==> src/rtl/aes128_encrypt_iter_pkg.sv <==
// rtl/aes128_encrypt_iter_pkg.sv - AES constants, types and byte-level helper functions
package aes128_encrypt_iter_pkg;

  localparam int AES_NR = 10;

  typedef logic [127:0] state_t;

  // FIPS-197 S-box, entry 0 in the most significant byte
  localparam logic [2047:0] SBOX = {
    128'h637c777bf26b6fc53001672bfed7ab76, 128'hca82c97dfa5947f0add4a2af9ca472c0,
    128'hb7fd9326363ff7cc34a5e5f171d83115, 128'h04c723c31896059a071280e2eb27b275,
    128'h09832c1a1b6e5aa0523bd6b329e32f84, 128'h53d100ed20fcb15b6acbbe394a4c58cf,
    128'hd0efaafb434d338545f9027f503c9fa8, 128'h51a3408f929d38f5bcb6da2110fff3d2,
    128'hcd0c13ec5f974417c4a77e3d645d1973, 128'h60814fdc222a908846eeb814de5e0bdb,
    128'he0323a0a4906245cc2d3ac629195e479, 128'he7c8376d8dd54ea96c56f4ea657aae08,
    128'hba78252e1ca6b4c6e8dd741f4bbd8b8a, 128'h703eb5664803f60e613557b986c11d9e,
    128'he1f8981169d98e949b1e87e9ce5528df, 128'h8ca1890dbfe6426841992d0fb054bb16
  };

  // Round constants for rounds 1..10, round 1 in the most significant byte
  localparam logic [79:0] RCON = 80'h01020408102040801b36;

  function automatic logic [7:0] sbox(input logic [7:0] b);
    int idx;
    idx = 2047 - 8 * int'(b);
    return SBOX[idx -: 8];
  endfunction

  function automatic logic [7:0] rcon(input int r);
    return RCON[79 - 8 * (r - 1) -: 8];
  endfunction

  function automatic logic [31:0] sub_word(input logic [31:0] w);
    return {sbox(w[31:24]), sbox(w[23:16]), sbox(w[15:8]), sbox(w[7:0])};
  endfunction

  // Multiply by x in GF(2^8) modulo x^8+x^4+x^3+x+1
  function automatic logic [7:0] xtime(input logic [7:0] b);
    return {b[6:0], 1'b0} ^ (b[7] ? 8'h1b : 8'h00);
  endfunction

  // Bit offset of the top bit of byte i (byte 0 at [127:120])
  function automatic int byte_msb(input int i);
    return 127 - 8 * i;
  endfunction

  // Column-major byte index for (column, row)
  function automatic int byte_idx(input int col, input int row);
    return col * 4 + row;
  endfunction

endpackage

==> src/rtl/aes128_encrypt_iter_round.sv <==
// rtl/aes128_encrypt_iter_round.sv - one combinational AES encryption round
module aes_round
  import aes128_encrypt_iter_pkg::*;
(
  input  state_t state_in,
  input  state_t round_key,
  input  logic   last,
  output state_t state_out
);

  logic [7:0] sb [16];
  state_t     sr;
  state_t     mc;

  genvar g;
  generate
    for (g = 0; g < 16; g++) begin : g_sbox
      aes_sbox u_sbox (.a(state_in[127 - 8 * g -: 8]), .y(sb[g]));
    end
  endgenerate

  // ShiftRows rotates row r left by r columns; MixColumns is skipped on the final round
  always_comb begin
    logic [7:0] a0, a1, a2, a3;
    sr = '0;
    mc = '0;
    for (int c = 0; c < 4; c++) begin
      for (int r = 0; r < 4; r++) begin
        sr[byte_msb(byte_idx(c, r)) -: 8] = sb[byte_idx((c + r) % 4, r)];
      end
    end
    for (int c = 0; c < 4; c++) begin
      a0 = sr[byte_msb(byte_idx(c, 0)) -: 8];
      a1 = sr[byte_msb(byte_idx(c, 1)) -: 8];
      a2 = sr[byte_msb(byte_idx(c, 2)) -: 8];
      a3 = sr[byte_msb(byte_idx(c, 3)) -: 8];
      if (last) begin
        mc[byte_msb(byte_idx(c, 0)) -: 8] = a0;
        mc[byte_msb(byte_idx(c, 1)) -: 8] = a1;
        mc[byte_msb(byte_idx(c, 2)) -: 8] = a2;
        mc[byte_msb(byte_idx(c, 3)) -: 8] = a3;
      end else begin
        mc[byte_msb(byte_idx(c, 0)) -: 8] = xtime(a0) ^ xtime(a1) ^ a1 ^ a2 ^ a3;
        mc[byte_msb(byte_idx(c, 1)) -: 8] = a0 ^ xtime(a1) ^ xtime(a2) ^ a2 ^ a3;
        mc[byte_msb(byte_idx(c, 2)) -: 8] = a0 ^ a1 ^ xtime(a2) ^ xtime(a3) ^ a3;
        mc[byte_msb(byte_idx(c, 3)) -: 8] = xtime(a0) ^ a0 ^ a1 ^ a2 ^ xtime(a3);
      end
    end
  end

  assign state_out = mc ^ round_key;

endmodule

==> src/rtl/aes128_encrypt_iter_sbox.sv <==
// rtl/aes128_encrypt_iter_sbox.sv - single AES S-box lookup
module aes_sbox
  import aes128_encrypt_iter_pkg::*;
(
  input  logic [7:0] a,
  output logic [7:0] y
);

  assign y = sbox(a);

endmodule

==> src/rtl/aes128_encrypt_iter.sv <==
// rtl/aes128_encrypt_iter.sv - iterative AES-128 encryption core, one round per clock
module aes128_encrypt_iter
  import aes128_encrypt_iter_pkg::*;
#(
  parameter int NR              = AES_NR,
  parameter bit CLR_KEY_ON_DONE = 1'b1
) (
  input  logic         clk,
  input  logic         rst,
  input  logic         in_valid,
  output logic         in_ready,
  input  logic [127:0] key,
  input  logic [127:0] plaintext,
  output logic         out_valid,
  input  logic         out_ready,
  output logic [127:0] ciphertext,
  output logic [127:0] ke_key,
  output logic [3:0]   ke_round,
  input  logic [127:0] ke_op_key,
  output logic         busy
);

  localparam logic [1:0] S_IDLE  = 2'd0;
  localparam logic [1:0] S_ROUND = 2'd1;
  localparam logic [1:0] S_DONE  = 2'd2;

  logic [1:0] state;
  logic [3:0] rnd;
  state_t     state_q;
  state_t     key_q;
  state_t     round_out;
  logic       last_round;

  assign last_round = (rnd == 4'(NR));

  aes_round u_round (
    .state_in  (state_q),
    .round_key (ke_op_key),
    .last      (last_round),
    .state_out (round_out)
  );

  assign in_ready   = (state == S_IDLE);
  assign out_valid  = (state == S_DONE);
  assign busy       = (state == S_ROUND) || (state == S_DONE);
  assign ke_round   = (state == S_ROUND) ? rnd : 4'd0;
  assign ke_key     = key_q;
  assign ciphertext = state_q;

  // Sequencer: accept with whitening, iterate rounds, hold result until taken
  always_ff @(posedge clk) begin
    if (rst) begin
      state   <= S_IDLE;
      rnd     <= 4'd0;
      state_q <= '0;
      key_q   <= '0;
    end else begin
      case (state)
        S_IDLE: begin
          if (in_valid) begin
            key_q   <= key;
            state_q <= plaintext ^ key;
            rnd     <= 4'd1;
            state   <= S_ROUND;
          end
        end
        S_ROUND: begin
          state_q <= round_out;
          if (last_round) state <= S_DONE;
          else            rnd   <= rnd + 4'd1;
        end
        S_DONE: begin
          if (out_ready) begin
            state <= S_IDLE;
            rnd   <= 4'd0;
            if (CLR_KEY_ON_DONE) key_q <= '0;
          end
        end
        default: state <= S_IDLE;
      endcase
    end
  end

endmodule

==> config.mk <==
export PLATFORM = asap7
export DESIGN_NAME = aes128_encrypt_iter
export DESIGN_NICKNAME = d
export VERILOG_FILES = /design/src/rtl/aes128_encrypt_iter_pkg.sv /design/src/rtl/aes128_encrypt_iter_round.sv /design/src/rtl/aes128_encrypt_iter_sbox.sv /design/src/rtl/aes128_encrypt_iter.sv
export SDC_FILE = /design/constraint.sdc
export NUM_CORES = 2
export LEC_CHECK = 0
export BUFFER_PORTS_ARGS = -buffer_cell BUFx2_ASAP7_75t_R
export CORE_AREA = 1 1 60.7 60.9
export CORNER = TC
export CTS_CLUSTER_DIAMETER = 20
export CTS_CLUSTER_SIZE = 20
export DETAILED_ROUTE_END_ITERATION = 8
export DIE_AREA = 0 0 61.7 61.9
export MAX_ROUTING_LAYER = M5
export PLACE_DENSITY_LB_ADDON = 0.3
export REMOVE_ABC_BUFFERS = 1
export SLEW_MARGIN = 20
export SYNTH_ARGS = -nofsm -noshare
export SYNTH_HDL_FRONTEND = slang
export SYNTH_SLANG_ARGS = --single-unit
==> constraint.sdc <==
# times in ps, capacitances in fF
create_clock -name clk -period 765 [get_ports clk]
set_clock_uncertainty 20 [all_clocks]
set_input_delay 38.25 -clock clk [delete_from_list [all_inputs] [get_ports clk]]
set_output_delay 38.25 -clock clk [all_outputs]
set_load 5 [all_outputs]
==> results.py <==
metrics = {
    "global_routing": {
        "first_global_vias": 101100,
        "global_route.usage.total_pct": 18.37,
        "overflow": 0,
        "grt_max_degree": 129,
        "first_pass_grt_wire_length_um": 67680,
    },
    "yosys": {
        "dominantRegCellSynth": "DFFHQNx1",
        "yosys-top-cells-area": "AO21x1, OA21x2, BUFx2",
        "synth_seq_area_share_pct": 6.337,
        "area_share_of_the_largest_cell_type_after_synthesis_pct": 10.13,
        "synth_warnings": 1,
        "netlist_area_mm2": 0.001206,
        "syn-mean-instance-area_um2": 0.1096,
        "synth_cell_types": 54,
        "synthesis.instances": 11000,
        "synth-async-reset-ratio_pct": 0,
        "synth.largest_area_cell": "AO21x1",
        "ys_seq_elements": 262,
    },
    "worst_hold_path": {
        "worstHoldPathType": "in -> reg",
    },
    "clock_tree": {
        "cts_repair_resize_count": 0,
        "clock_latency_of_the_later_clocked_register_in_the_worst_skew_pair_ps": 96,
        "root_buffer": "BUFx16f",
        "clock_tree_from_tritoncts": "done",
        "tritoncts.num_buffers": 24,
        "clkTransAtPathRegs_ps": 21,
        "cts_max_level": 1,
        "clock-sinks": 262,
        "clockBufferDepth": 3,
        "post_cts.repair.setup_buffers": 0,
        "cts_hold_buf": 1012,
    },
    "worst_setup_path": {
        "timing.critical_path.max_delay_family": "compound AO/OA/AOI/OAI gates",
        "worst_setup_path_end_kind": "flop",
        "worst-setup-path-type": "reg -> reg",
        "timing.critical_path.from_type": "flop",
        "reg2reg_setup_slack_ps": 53,
        "maximum_fanout_along_the_worst_path": 70,
        "timing.critical_path.slowest_stage_cell": "NOR2x1",
        "worst-endpoint-required_ps": 832,
        "critical_path.max_stage_delay_ps": 93,
        "worst-path-buf-inv": 3,
        "worstPathCellList": "BUFx10, NOR2x1, NOR2x1, AO21x1, OR3x1, AO32x1, OA222x2, XOR2x2, XNOR2x2, XNOR2x1, AO21x1, XNOR2x1, BUFx2, OA211x2, BUFx2",
        "critical_path_arrival_ps": 779,
    },
    "routing": {
        "route.final.wire_length_um": 48250,
        "detailedRoute.firstIterationViolations": 4769,
        "drt_first_pass_iters": 6,
        "m2Wirelength_um": 16690,
        "drc": 0,
        "dr_wl_m4_um": 7424,
        "route.detailed.vias_per_inst": 9.988,
        "detailroute.wirelength.m3_um": 22860,
        "num_vias": 122600,
        "drt-wirelength-per-cell_um": 3.931,
        "count_of_nets_left_with_antenna_violations_after_detail_routing": 0,
    },
    "placement": {
        "place_hpwl_um": 32950,
        "place.port_buffers": 650,
        "gpl_wtd_cong": 0.7336,
    },
    "timing": {
        "post_route_minimum_period_ps": 711.9,
        "worst_slew_margin_rel_pct": 21.31,
        "final.period_utilization_pct": 93.06,
        "hold_viol_final": 0,
        "setup_viol": 0,
        "grt_setup_unrepaired": "false",
        "final-max-slew-violation-count": 0,
        "post_route_setup_tns_ps": 0,
        "worstMarginPinSlew_ps": 251.8,
        "max_freq_mhz": 1405,
    },
    "run_status": {
        "status": "finished, final reports clean",
    },
    "floorplan": {
        "initial_utilization_pct": 33.86,
        "floorplan.io_pins": 651,
        "design.core.area_mm2": 0.003561,
        "design.die.area_mm2": 0.003819,
        "die_w_um": 61.70,
        "die_h_um": 61.90,
        "placementRows": 221,
    },
    "finish": {
        "final_layout_size_suffix_gt1_share_pct": 47.26,
        "layout.cells.most_common": "BUFx2",
        "design.final.nets": 11980,
        "ant_cells": 0,
        "n_fill_cell": 17510,
        "layout.cells.most_common_list": "BUFx2, AO21x1, OA21x2, AND2x2, NAND2x1",
        "area_growth_pct": 6.665,
    },
    "run": {
        "drv_cap": 0,
    },
}
-- layout make-up --
class	count	area (um^2)	share of cell area, %
Timing Repair Buffer	1989	156.8	12.19
Multi-Input combinational cell	8982	1001	77.86
Tap cell	665	19.39	1.508
Clock buffer	31	11.07	0.8605
Sequential cell	262	77.74	6.045
Clock inverter	13	4.082	0.3174
Inverter	334	15.67	1.219
-- kinds of logic after synthesis --
logic type,Yosys count,share of synthesized area [%]
buf+inv,1756,10.61
xor+xnor,813,11.00
simple gates,3277,24.51
compound gates,4867,47.26
fa+ha+maj,25,0.2721
flops,262,6.337
-- Yosys cell counts (324+ instances only) --
cell type  number
NAND2x1       638
AND3x1        430
AO21x1       1396
XNOR2x2       378
AO221x1       503
OA21x2        814
OA211x2       587
BUFx2        1082
OR3x1         586
AND2x2        705
NOR2x1        357
AO32x1        324
-- path summary, 6_finish.rpt --
kind | cells after the start | from | to
worst max-delay path | 15 | ciphertext[99] | ciphertext[77]
worst min-delay path | 5 | ke_op_key[52] | ciphertext[52]
worst max register to register | 15 | ciphertext[99] | ciphertext[77]
worst min register to register | 2 | rnd[3] | rnd[3]
-- tightest hold or removal path: cells and delay by family --
kind	cells	cell delay [ps]
compound gates	2	37
xor+xnor	1	23
buf+inv	1	20
simple gates	1	22
-- registers in the layout, indices dropped and copies added (netlist names) --
name and flops:
state 2, rnd 4, ciphertext 128, ke_key 128
-- stage by stage --
step	utilization [%]	worst slack (ps)	cells	area [um^2]	hold slack [ps]
finish	36.12	53.11	12280	1286	10.62
global route	36.12	53.44	12280	1286	5.237
CTS	36.10	77.71	12270	1285	0.02071
detailed placement	33.60	114.6	11220	1196	44.32
global placement	33.60	114.1	11220	1196	43.99
floorplan	-	-250.1	9578	1093	13.94
-- routing by layer --
layer,global-route usage [%],vias to the layer above,share of wire [%]
M7,-,-,0
M6,-,0,0
M5,1.913,0,2.7
M4,4.538,1014,15
M3,28.28,12770,47
M2,33.79,66510,35
M1,-,42320,-
Power is left out: the tool's default activity adds up to more than one toggle a clock period on the data nets, which glitch-free logic cannot reach.
